<file path="config.mk">
export PLATFORM = asap7
export DESIGN_NAME = uart_tx_arbiter
export DESIGN_NICKNAME = d
export VERILOG_FILES = /design/src/rtl/uart_tx_arbiter.sv
export SDC_FILE = /design/constraint.sdc
export NUM_CORES = 1
export LEC_CHECK = 0
export BUFFER_PORTS_ARGS = -buffer_cell BUFx2_ASAP7_75t_R
export CORE_ASPECT_RATIO = 1.75
export CORE_MARGIN = 1.5
export CORE_UTILIZATION = 54
export CORNER = BC
export DETAILED_ROUTE_END_ITERATION = 10
export PLACE_DENSITY_LB_ADDON = 0.05
export SLEW_MARGIN = 10
export SYNTH_ARGS = -nofsm -noshare
export SYNTH_HDL_FRONTEND = slang
export SYNTH_SLANG_ARGS = --single-unit
</file>
<file path="constraint.sdc">
# times in ps, capacitances in fF
create_clock -name clk -period 240 [get_ports clk]
set_clock_uncertainty 20 [all_clocks]
set_input_delay 24 -clock clk [delete_from_list [all_inputs] [get_ports clk]]
set_output_delay 24 -clock clk [all_outputs]
set_load 1 [all_outputs]
</file>
<file path="src/rtl/uart_tx_arbiter.sv">
// Two-requester round-robin front end for a UART transmitter: grants one byte
// per frame, watches for a missing tx_done_tick and spaces frames by s_tick gaps.
module uart_tx_arbiter #(
  parameter int GAP_TICKS     = 16,
  parameter int TIMEOUT_TICKS = 256
) (
  input  logic       clk,
  input  logic       reset,
  input  logic       s_tick,
  input  logic       req0,
  input  logic [7:0] din0,
  input  logic       req1,
  input  logic [7:0] din1,
  output logic       ack0,
  output logic       ack1,
  output logic       tx_start,
  output logic [7:0] tx_din,
  input  logic       tx_done_tick,
  output logic       busy,
  output logic       grant_id,
  output logic       timeout_err
);

  typedef enum logic [1:0] {IDLE, START, BUSY, GAP} state_t;

  localparam bit         HAS_GAP      = (GAP_TICKS > 0);
  localparam logic [8:0] TIMEOUT_LAST = 9'(TIMEOUT_TICKS - 1);
  localparam logic [8:0] GAP_LAST     = HAS_GAP ? 9'(GAP_TICKS - 1) : 9'd0;

  state_t     state_reg;
  logic [8:0] cnt_reg;
  logic       last_grant_reg;
  logic       pick1;

  // On a tie, the requester that was not served last wins.
  assign pick1 = req1 && (!req0 || !last_grant_reg);

  always_ff @(posedge clk or negedge reset) begin
    if (!reset) begin
      state_reg      <= IDLE;
      cnt_reg        <= 9'd0;
      last_grant_reg <= 1'b1;
      tx_din         <= 8'h00;
      grant_id       <= 1'b0;
      ack0           <= 1'b0;
      ack1           <= 1'b0;
      tx_start       <= 1'b0;
      busy           <= 1'b0;
      timeout_err    <= 1'b0;
    end else begin
      ack0        <= 1'b0;
      ack1        <= 1'b0;
      tx_start    <= 1'b0;
      timeout_err <= 1'b0;
      case (state_reg)
        IDLE: begin
          if (req0 || req1) begin
            tx_din    <= pick1 ? din1 : din0;
            grant_id  <= pick1;
            ack0      <= !pick1;
            ack1      <= pick1;
            busy      <= 1'b1;
            state_reg <= START;
          end
        end
        START: begin
          tx_start  <= 1'b1;
          cnt_reg   <= 9'd0;
          state_reg <= BUSY;
        end
        BUSY: begin
          // A completing frame takes priority over a simultaneous timeout.
          if (tx_done_tick || (s_tick && cnt_reg == TIMEOUT_LAST)) begin
            timeout_err    <= !tx_done_tick;
            last_grant_reg <= grant_id;
            cnt_reg        <= 9'd0;
            if (HAS_GAP) begin
              state_reg <= GAP;
            end else begin
              state_reg <= IDLE;
              busy      <= 1'b0;
            end
          end else if (s_tick) begin
            cnt_reg <= cnt_reg + 9'd1;
          end
        end
        GAP: begin
          if (s_tick) begin
            if (cnt_reg == GAP_LAST) begin
              cnt_reg   <= 9'd0;
              state_reg <= IDLE;
              busy      <= 1'b0;
            end else begin
              cnt_reg <= cnt_reg + 9'd1;
            end
          end
        end
        default: begin
          state_reg <= IDLE;
          busy      <= 1'b0;
        end
      endcase
    end
  end

endmodule
</file>
==> reports/results.tsv, run 1 <==
stage	metric	value	unit
critical_path	critPathSlowestCell	DFFASRHQNx1	
hold_path	min_path_type	in2async	
detailed_routing	routedWlPerCell	1.51	um
floorplanning	die_area	84.3	um2
synthesis	avgSynthCellArea	0.138	um2
detailed_routing	totalWireLength	444	um
cells_and_area	drive_above_1_share	0.405	
floorplanning	start_util	0.559	
detailed_routing	num_vias	1697	
cells_and_area	area_growth_syn_to_layout	38.1	%
timing	finalCritPeriodShare	0.969	
placement	post-place-cells	267	
floorplanning	fp.dieW	7.61	um
cells_and_area	instances_no_fill	295	
critical_path	critical-path-top-delay-family	simple AND/OR/NAND/NOR gates	
detailed_routing	drt_first_pass_iters	3	
status	outcome	finished clean	
critical_path	end_kind	register	
clocking	cts.sinks	26	
clocking	path_clk_slew	32	ps
critical_path	crit_buf_inv	0	
critical_path	crit_start	cnt_reg[2]	
critical_path	worstPathArrival	248	ps
critical_path	cp-start-kind	register	
synthesis	yosys.cell_types.count	28	
placement	dpl_cell_area	25.7	um2
timing	fmax	4300	MHz
clocking	clk_latency	38	ps
placement	portBuffers	35	
clocking	cts_buffer_depth	2	
clocking	numCtsBuffers	3	
critical_path	critical_path_peak_fanout	12	
detailed_routing	viasPerCell	5.75	
placement	place_congestion	0.520	
detailed_routing	antenna_left	0	
cells_and_area	num-nets-final	261	
critical_path	worstReg2RegEnd	cnt_reg[6]	
critical_path	worst_ep_required_time	256	ps
placement	dpl.hpwl	333	um
synthesis	ys_seq_area_frac	0.490	
critical_path	rr_worst_depth	5	
cells_and_area	largest_register_ffs	9	
timing	fin_crit	233	ps
critical_path	path_class	reg2reg	
critical_path	reg2reg_slack	7	ps
timing	maxSlewViolCount	0	
critical_path	critPathMaxStageDelay	50	ps
power	vdd_drop_max	0.00443	V
clocking	tritoncts	built	
clocking	clockRootBuffer	BUFx2	
timing	worstMarginPinSlew	86.1	ps
timing	finalHoldViolations	0	
synthesis	synth_warnings	1	
cells_and_area	design_area	27.8	um2
detailed_routing	drc	0	
cells_and_area	final_cell_mix	BUFx2, INVx1, DFFASRHQNx1, TIEHIx1, NAND2x1	
timing	fin_ws	7.39	ps
cells_and_area	antennaDiodeCount	0	
critical_path	crit_chain	OR4x2 > OR5x1 > AO32x2 > AND5x1 > AO21x2	
detailed_routing	drt-initial-drc-count	44	
power	p_total	360	uW
grt	grt_max_degree	26	
cells_and_area	final_common_cell	BUFx2	
floorplanning	rows	29	
grt	grtUsageTotal	0.0652	
power	p_leak	15.3	nW
placement	post-place-ws	4.42	ps
critical_path	timing.rr.start	cnt_reg[2]	
floorplanning	core-area	35.9	um2
timing	fin_setup_tns	0	ps
synthesis	synth-seq-cells	26	
clocking	htree_levels	1	
floorplanning	die_h	11.1	um
synthesis	syn-instance-count	146	
grt	grt_pass1_vias	1705	
cells_and_area	final_util	0.772	
timing	rsz0062_at_grt	no	
timing	finalSetupViolCount	0	
power	p_per_area	13000	nW/um2
grt	grt-ovfl-total	0	
synthesis	syn_area	20.1	um2
job	max_cap_violations	0	
timing	maxSlewHeadroom	0.731	
timing	hold_slack	0.0554	ps
floorplanning	num_io_pins	36	
grt	grt_pass1_wl	719	um
==> what timing repair did <==
action                     4_1_cts  5_1_grt
setup endpoints to repair        0        1
hold endpoints to repair        35        0
gates resized for setup          0        1
hold buffers                    25        0
setup buffers                    0        0
==> how the worst max path moves through the flow <==
stage	end	slack, ps	cells after the start
after floorplan	cnt_reg[6]	16	6
after global placement	cnt_reg[6]	9	5
after detailed placement	cnt_reg[6]	4	5
after CTS	cnt_reg[6]	2	5
after global routing	cnt_reg[6]	7	5
final	cnt_reg[6]	7	5
==> worst register-to-register path, stage by stage, from the launching register on <==
cell and delay [ps]:
DFFASRHQNx1 50, OR4x2 41, OR5x1 37, AO32x2 40, AND5x1 26, AO21x2 17
==> report_power, final <==
part           switching, mW  internal [mW]  total [mW]
clock                 0.0464         0.0172      0.0636
sequential            0.0174          0.153       0.170
combinational         0.0633         0.0622       0.125
total                  0.127          0.232       0.360
==> kinds of logic after synthesis <==
logic type                count (synthesis)  share of synthesized area
AOI/OAI and AO/OA                        42                      0.229
xor gates and xnor gates                  1                    0.00798
buffers and inverters                    41                      0.100
DFF                                      26                      0.490
other                                     1                    0.00218
and+or+nand+nor                          35                      0.170
==> cells in the mapped netlist, drive strengths merged <==
library cell	count	area share
NAND2	10	0.044
BUF	5	0.022
OR2	1	0.0058
OA21	4	0.020
OR4	4	0.022
AO222	1	0.0087
AND5	2	0.012
OR3	3	0.015
NOR2	4	0.017
AO22	1	0.0065
AND2	4	0.017
AO21	12	0.054
NAND3	1	0.0080
OA211	7	0.041
DFFASRHQN	26	0.49
AO32	5	0.029
INV	36	0.078
OR5	1	0.0058
AOI21	9	0.052
OAI21	3	0.017
TIEHI	1	0.0022
XNOR2	1	0.0080
AND3	2	0.0087
AND4	3	0.015
==> area by class of cell <==
| class | count | area, um2 |
|---|---|---|
| sequential | 26 | 9.86 |
| multi-input combinational | 78 | 8.21 |
| fill | 183 | 8.18 |
| timing repair buffer | 68 | 5.07 |
| tap | 58 | 1.69 |
| inverter | 36 | 1.57 |
| tie | 26 | 1.14 |
| clock buffer | 3 | 0.219 |
==> routing by layer <==
layer	global-route usage	wire length, um
M5	0.0259	22
M3	0.155	246
M6	0	0
M7	0	0
M2	0.118	136
M4	0.0137	38
Power figures use the tool's default switching activity.
==> run 2: changes to the inputs <==
--- a/config.mk
+++ b/config.mk
@@ -5,8 +5,8 @@
 export SDC_FILE = /design/constraint.sdc
 export NUM_CORES = 1
 export LEC_CHECK = 0
+export ABC_AREA = 0
 export BUFFER_PORTS_ARGS = -buffer_cell BUFx2_ASAP7_75t_R
-export CORE_ASPECT_RATIO = 1.75
 export CORE_MARGIN = 1.5
 export CORE_UTILIZATION = 54
 export CORNER = BC
==> constraint.sdc (replaced) <==
# times in ps, capacitances in fF
create_clock -name clk -period 220 [get_ports clk]
set_clock_uncertainty 20 [all_clocks]
set_input_delay 22 -clock clk [delete_from_list [all_inputs] [get_ports clk]]
set_output_delay 22 -clock clk [all_outputs]
set_load 1 [all_outputs]
==> run 2 against run 1 <==
  * Wire length fell by 7.4%
  * Sequential power rose by 9%
  * Power rose by 14%
==> reports/results.tsv, run 2 (synthesized netlist as in run 1, its figures left out) <==
stage	metric	value	unit	change
status	outcome	finished clean		unchanged
clocking	htree_levels	1		unchanged
detailed_routing	viasPerCell	5.79		was 5.75
floorplanning	fp.dieW	9.10	um	was 7.61 um
critical_path	worstPathArrival	236	ps	was 248 ps
critical_path	cp-start-kind	register		unchanged
critical_path	critPathSlowestCell	DFFASRHQNx1		unchanged
detailed_routing	routedWlPerCell	1.41	um	was 1.51 um
cells_and_area	num-nets-final	271		was 261
timing	maxSlewHeadroom	0.741		was 0.731
grt	grt_pass1_vias	1654		was 1,705
timing	finalCritPeriodShare	0.994		was 0.969
critical_path	rr_worst_depth	6		was 5
cells_and_area	final_cell_mix	BUFx2, INVx1, DFFASRHQNx1, TIEHIx1, BUFx3		was BUFx2, INVx1, DFFASRHQNx1, TIEHIx1, NAND2x1
cells_and_area	drive_above_1_share	0.425		was 0.405
clocking	cts.sinks	26		unchanged
critical_path	crit_start	cnt_reg[0]		was cnt_reg[2]
timing	fin_setup_tns	0	ps	unchanged
power	p_leak	16.4	nW	was 15.3 nW
power	vdd_drop_max	0.00543	V	was 0.00443 V
critical_path	timing.rr.start	cnt_reg[0]		was cnt_reg[2]
job	max_cap_violations	0		unchanged
grt	grtUsageTotal	0.0646		was 0.0652
detailed_routing	drt_first_pass_iters	2		was 3
critical_path	path_class	reg2reg		unchanged
cells_and_area	final_util	0.784		was 0.772
timing	worstMarginPinSlew	83.0	ps	was 86.1 ps
cells_and_area	final_common_cell	BUFx2		unchanged
floorplanning	num_io_pins	36		unchanged
critical_path	critical_path_peak_fanout	6		was 12
grt	grt_pass1_wl	689	um	was 719 um
power	p_per_area	14500	nW/um2	was 13,000 nW/um2
critical_path	reg2reg_slack	1	ps	was 7 ps
hold_path	min_path_type	in2reg		was in2async
placement	place_congestion	0.522		was 0.520
critical_path	worstReg2RegEnd	cnt_reg[1]		was cnt_reg[6]
critical_path	crit_buf_inv	1		was 0
detailed_routing	num_vias	1685		was 1,697
timing	fin_crit	219	ps	was 233 ps
cells_and_area	area_growth_syn_to_layout	40.2	%	was 38.1%
critical_path	crit_chain	OR4x2 > OR5x1 > AO32x1 > BUFx3 > AO21x1 > AO21x2		was OR4x2 > OR5x1 > AO32x2 > AND5x1 > AO21x2
critical_path	critPathMaxStageDelay	47	ps	was 50 ps
timing	finalSetupViolCount	0		unchanged
floorplanning	rows	22		was 29
cells_and_area	antennaDiodeCount	0		unchanged
detailed_routing	totalWireLength	411	um	was 444 um
detailed_routing	antenna_left	0		unchanged
floorplanning	core-area	35.9	um2	about the same
floorplanning	die_h	9.10	um	was 11.1 um
timing	rsz0062_at_grt	yes		was no
timing	finalHoldViolations	0		unchanged
floorplanning	die_area	82.8	um2	was 84.3 um2
detailed_routing	drt-initial-drc-count	9		was 44
clocking	numCtsBuffers	3		unchanged
critical_path	critical-path-top-delay-family	simple AND/OR/NAND/NOR gates		unchanged
detailed_routing	drc	0		unchanged
clocking	path_clk_slew	31	ps	was 32 ps
placement	portBuffers	35		unchanged
critical_path	crit_path_end	cnt_reg[1]		was cnt_reg[6]
clocking	cts-resized-gates	0		unchanged
grt	grt-ovfl-total	0		unchanged
cells_and_area	largest_register_ffs	9		unchanged
placement	dpl.hpwl	315	um	was 333 um
power	p_total	408	uW	was 360 uW
timing	maxSlewViolCount	0		unchanged
clocking	tritoncts	built		unchanged
clocking	clockRootBuffer	BUFx2		unchanged
timing	fmax	4570	MHz	was 4300 MHz
grt	grt_max_degree	27		was 26
clocking	clk_latency	36	ps	was 38 ps
floorplanning	start_util	0.560		was 0.559
clocking	cts_buffer_depth	2		unchanged
critical_path	end_kind	register		unchanged
critical_path	cp.depth	6		was 5
critical_path	worst_ep_required_time	237	ps	was 256 ps
cells_and_area	n_fill_cell	175		was 183
## run 2: cell types whose count changed in the layout (fill, tap and decap cells not counted)
cell    before  now
AO32x1       4    5
AO32x2       1    0
BUFx3        8   16
BUFx2       63   65
## run 2: layout make-up
| class | count | area (um2) | area share |
|---|---|---|---|
| clock buffers | 3 | 0.219 | 0.00776 |
| inverters | 36 | 1.57 | 0.0559 |
| multi-input cells | 78 | 8.19 | 0.291 |
| flip-flops and latches | 26 | 9.86 | 0.350 |
| well taps | 44 | 1.28 | 0.0455 |
| tie cells | 26 | 1.14 | 0.0404 |
| repair buffers | 78 | 5.92 | 0.210 |
## run 2: routing by layer
| layer | vias up | wire (um) | track usage |
|---|---|---|---|
| M1 | 664 | - | - |
| M2 | 902 | 138 | 0.127 |
| M3 | 96 | 220 | 0.145 |
| M4 | 23 | 37 | 0.0209 |
| M5 | 0 | 15 | 0.0191 |
| M6 | 0 | 0 | 0 |
| M7 | - | 0 | 0 |
## run 2: metrics by stage
stage | hold slack, ps | setup WS [ps] | cell area, um2 | instances
finish | 2.16 | 1.40 | 28.2 | 291
global route | 1.55 | -1.44 | 28.2 | 291
CTS | 0.383 | 0.604 | 27.9 | 288
detailed placement | 17.1 | 1.80 | 25.7 | 258
global placement | 16.7 | 6.45 | 25.7 | 258
floorplan | -23.8 | -2.35 | 21.2 | 171
## run 2: repair_timing
action / 4_1_cts / 5_1_grt
hold buffers: 27 / 0
setup buffers: 0 / 3
setup endpoints to repair: 0 / 4
endpoints found under the hold margin: 37 / 0
## run 2: worst register-to-register path, stage by stage (launching register included)
cell         delay, ps
DFFASRHQNx1         47
OR4x2               39
OR5x1               37
AO32x1              26
BUFx3               18
AO21x1              16
AO21x2              17
## run 2: power breakdown
part	total, mW	leakage, nW	internal [mW]	switching (mW)
Clock	0.0691	0.130	0.0188	0.0503
Combinational	0.154	13.3	0.0820	0.0721
Sequential	0.185	2.96	0.167	0.0181
Total	0.408	16.4	0.268	0.140
## run 2: worst min-delay path by stage
stage	startpoint	cells after the start	to
floorplan	reset	0	last_grant_reg
CTS	s_tick	4	state_reg[0]
detailed placement	reset	1	ack1
global placement	reset	1	tx_din[7]
finish	din1[1]	5	tx_din[1]
global route	s_tick	4	state_reg[0]
==> run 3: changes to the inputs <==
==> constraint.sdc (replaced) <==
# times in ps, capacitances in fF
create_clock -name clk -period 220 [get_ports clk]
set_clock_uncertainty 20 [all_clocks]
set_input_delay 33 -clock clk [delete_from_list [all_inputs] [get_ports clk]]
set_output_delay 33 -clock clk [all_outputs]
set_load 1 [all_outputs]
==> run 3 against run 2 <==
  * Cell count shrank 3.1%
  * Sequential share of layout area grew 0.83 points
  * Die area is the same
  * Non-clock buffer count shrank 9
  * Wire length shrank 2.7%
  * First-iteration DRC count grew 89%
  * Final area shrank 2.3%
  * Critical path depth is the same
  * Flip-flop and latch count is the same
  * Global-route usage shrank 0.15 points
  * Worst setup slack lost 0.60 ps
  * Hold slack lost 0.99 ps
  * Critical path type unchanged
  * Largest cell class unchanged
  * Largest power group unchanged
==> reports/results.tsv, run 3 (synthesized netlist as in run 1, its figures left out) <==
stage	metric	value	unit	change
status	outcome	finished clean		unchanged
hold_path	hp-start	din0[5]		was din1[1]
power	vdd_drop_max	0.00542	V	was 0.00543 V
critical_path	critPathMaxStageDelay	47	ps	about the same
critical_path	crit_start	cnt_reg[0]		unchanged
clocking	clockRootBuffer	BUFx2		unchanged
grt	grt-ovfl-total	0		unchanged
placement	dpl_cell_area	25.7	um2	unchanged
critical_path	critical_path_peak_fanout	6		unchanged
clocking	clk_latency	36	ps	about the same
detailed_routing	routedWlPerCell	1.42	um	was 1.41 um
timing	worstMarginPinSlew	79.5	ps	was 83.0 ps
cells_and_area	area_growth_syn_to_layout	36.9	%	was 40.2%
hold_path	hold_path_depth	4		was 5
hold_path	min_path_type	in2reg		unchanged
timing	finalSetupViolCount	0		unchanged
clocking	numCtsBuffers	3		unchanged
grt	grt_max_degree	26		was 27
detailed_routing	viasPerCell	5.77		was 5.79
floorplanning	start_util	0.560		unchanged
detailed_routing	num_vias	1628		was 1,685
detailed_routing	m4_length	38	um	was 37 um
critical_path	path_class	reg2reg		unchanged
power	p_total	407	uW	was 408 uW
clocking	path_clk_slew	31	ps	about the same
floorplanning	fp.dieW	9.10	um	unchanged
power	p_leak	15.8	nW	was 16.4 nW
timing	finalHoldViolations	0		unchanged
timing	fin_crit	219	ps	about the same
detailed_routing	m3_length	210	um	was 220 um
cells_and_area	final_cell_mix	BUFx2, INVx1, DFFASRHQNx1, TIEHIx1, BUFx3		unchanged
placement	place_congestion	0.522		unchanged
job	max_cap_violations	0		unchanged
floorplanning	core-area	35.9	um2	unchanged
cells_and_area	num-nets-final	262		was 271
critical_path	worstPathArrival	236	ps	about the same
grt	grt_pass1_vias	1590		was 1,654
floorplanning	die_area	82.8	um2	unchanged
placement	dpl.hpwl	315	um	unchanged
clocking	htree_levels	1		unchanged
critical_path	cp-start-kind	register		unchanged
floorplanning	die_h	9.10	um	unchanged
floorplanning	rows	22		unchanged
critical_path	crit_chain	OR4x2 > OR5x1 > AO32x1 > BUFx3 > AO21x1 > AO21x2		unchanged
critical_path	worst_ep_required_time	237	ps	about the same
critical_path	rr_worst_depth	6		unchanged
timing	finalCritPeriodShare	0.996		was 0.994
cells_and_area	final_common_cell	BUFx2		unchanged
critical_path	timing.rr.start	cnt_reg[0]		unchanged
clocking	tritoncts	built		unchanged
detailed_routing	totalWireLength	400	um	was 411 um
cells_and_area	design_area	27.5	um2	was 28.2 um2
clocking	cts.sinks	26		unchanged
critical_path	critical-path-top-delay-family	simple AND/OR/NAND/NOR gates		unchanged
critical_path	cp.depth	6		unchanged
grt	grt_pass1_wl	672	um	was 689 um
timing	maxSlewHeadroom	0.752		was 0.741
detailed_routing	drc	0		unchanged
detailed_routing	antenna_left	0		unchanged
timing	fmax	4560	MHz	was 4570 MHz
cells_and_area	largest_register_ffs	9		unchanged
timing	rsz0062_at_grt	yes		unchanged
critical_path	critPathSlowestCell	DFFASRHQNx1		unchanged
detailed_routing	drt-m2-wl	135	um	was 138 um
timing	maxSlewViolCount	0		unchanged
placement	portBuffers	35		unchanged
critical_path	end_kind	register		unchanged
clocking	cts_buffer_depth	2		unchanged
detailed_routing	drt-initial-drc-count	17		was 9
clocking	cts-resized-gates	0		unchanged
floorplanning	num_io_pins	36		unchanged
grt	grtUsageTotal	0.0631		was 0.0646
cells_and_area	antennaDiodeCount	0		unchanged
critical_path	crit_buf_inv	1		unchanged
power	p_per_area	14800	nW/um2	was 14,500 nW/um2
detailed_routing	drt_first_pass_iters	4		was 2
cells_and_area	drive_above_1_share	0.403		was 0.425
## run 3: power by group
| part | internal [mW] | total (mW) | leakage [nW] | switching [mW] |
|---|---|---|---|---|
| combinational | 0.0812 | 0.153 | 12.7 | 0.0715 |
| sequential | 0.167 | 0.185 | 2.96 | 0.0181 |
| clock | 0.0188 | 0.0696 | 0.130 | 0.0507 |
| total | 0.267 | 0.407 | 15.8 | 0.140 |
## run 3: final timing paths
path | slack [ps] | end
min in group asynchronous | 8 | last_grant_reg
max | 0.8 | cnt_reg[1]
max in group asynchronous | 129 | cnt_reg[3]
max reg2reg | 0.8 | cnt_reg[1]
min reg2reg | 18 | busy
min | 1 | tx_din[5]
## run 3: cell type report
class,instances,area (um2)
clock buffers,3,0.219
fillers,180,8.40
inverters,36,1.57
multi-input cells,78,8.19
flip-flops and latches,26,9.86
well taps,44,1.28
tie cells,26,1.14
repair buffers,69,5.26
## run 3: worst register-to-register path, delay by kind of cell, from the launching register on
kind	cells	stage delay, ps
AO/OA/AOI/OAI	3	59
buffers and inverters	1	19
flip-flops	1	47
AND/OR/NAND/NOR	2	75
## run 3: layer usage
layer  part of all wire  vias up  track usage
M7                    0        -            0
M6                    0        0            0
M5                0.040        0       0.0201
M4                0.095       25       0.0224
M3                 0.53      100        0.138
M2                 0.34      857        0.125
M1                    -      646            -
## run 3: metrics by stage
step / instances / utilization / TNS (ps) / setup WS (ps) / hold slack [ps]
after floorplan: 171 / - / -7.04 / -2.35 / -12.8
after global placement: 258 / 0.716 / 0 / 6.45 / 18.3
after detailed placement: 258 / 0.716 / 0 / 1.80 / 18.9
after CTS: 278 / 0.757 / 0 / 0.604 / 0.463
after global routing: 282 / 0.766 / -3.61 / -1.44 / 1.24
final: 282 / 0.766 / 0 / 0.803 / 1.17
## run 3: timing repair
| item | 4_1_cts | 5_1_grt |
|---|---|---|
| hold buffers | 17 | 1 |
| hold endpoints to repair | 35 | 1 |
| setup buffers | 0 | 3 |
| endpoints found under the setup margin | 0 | 4 |
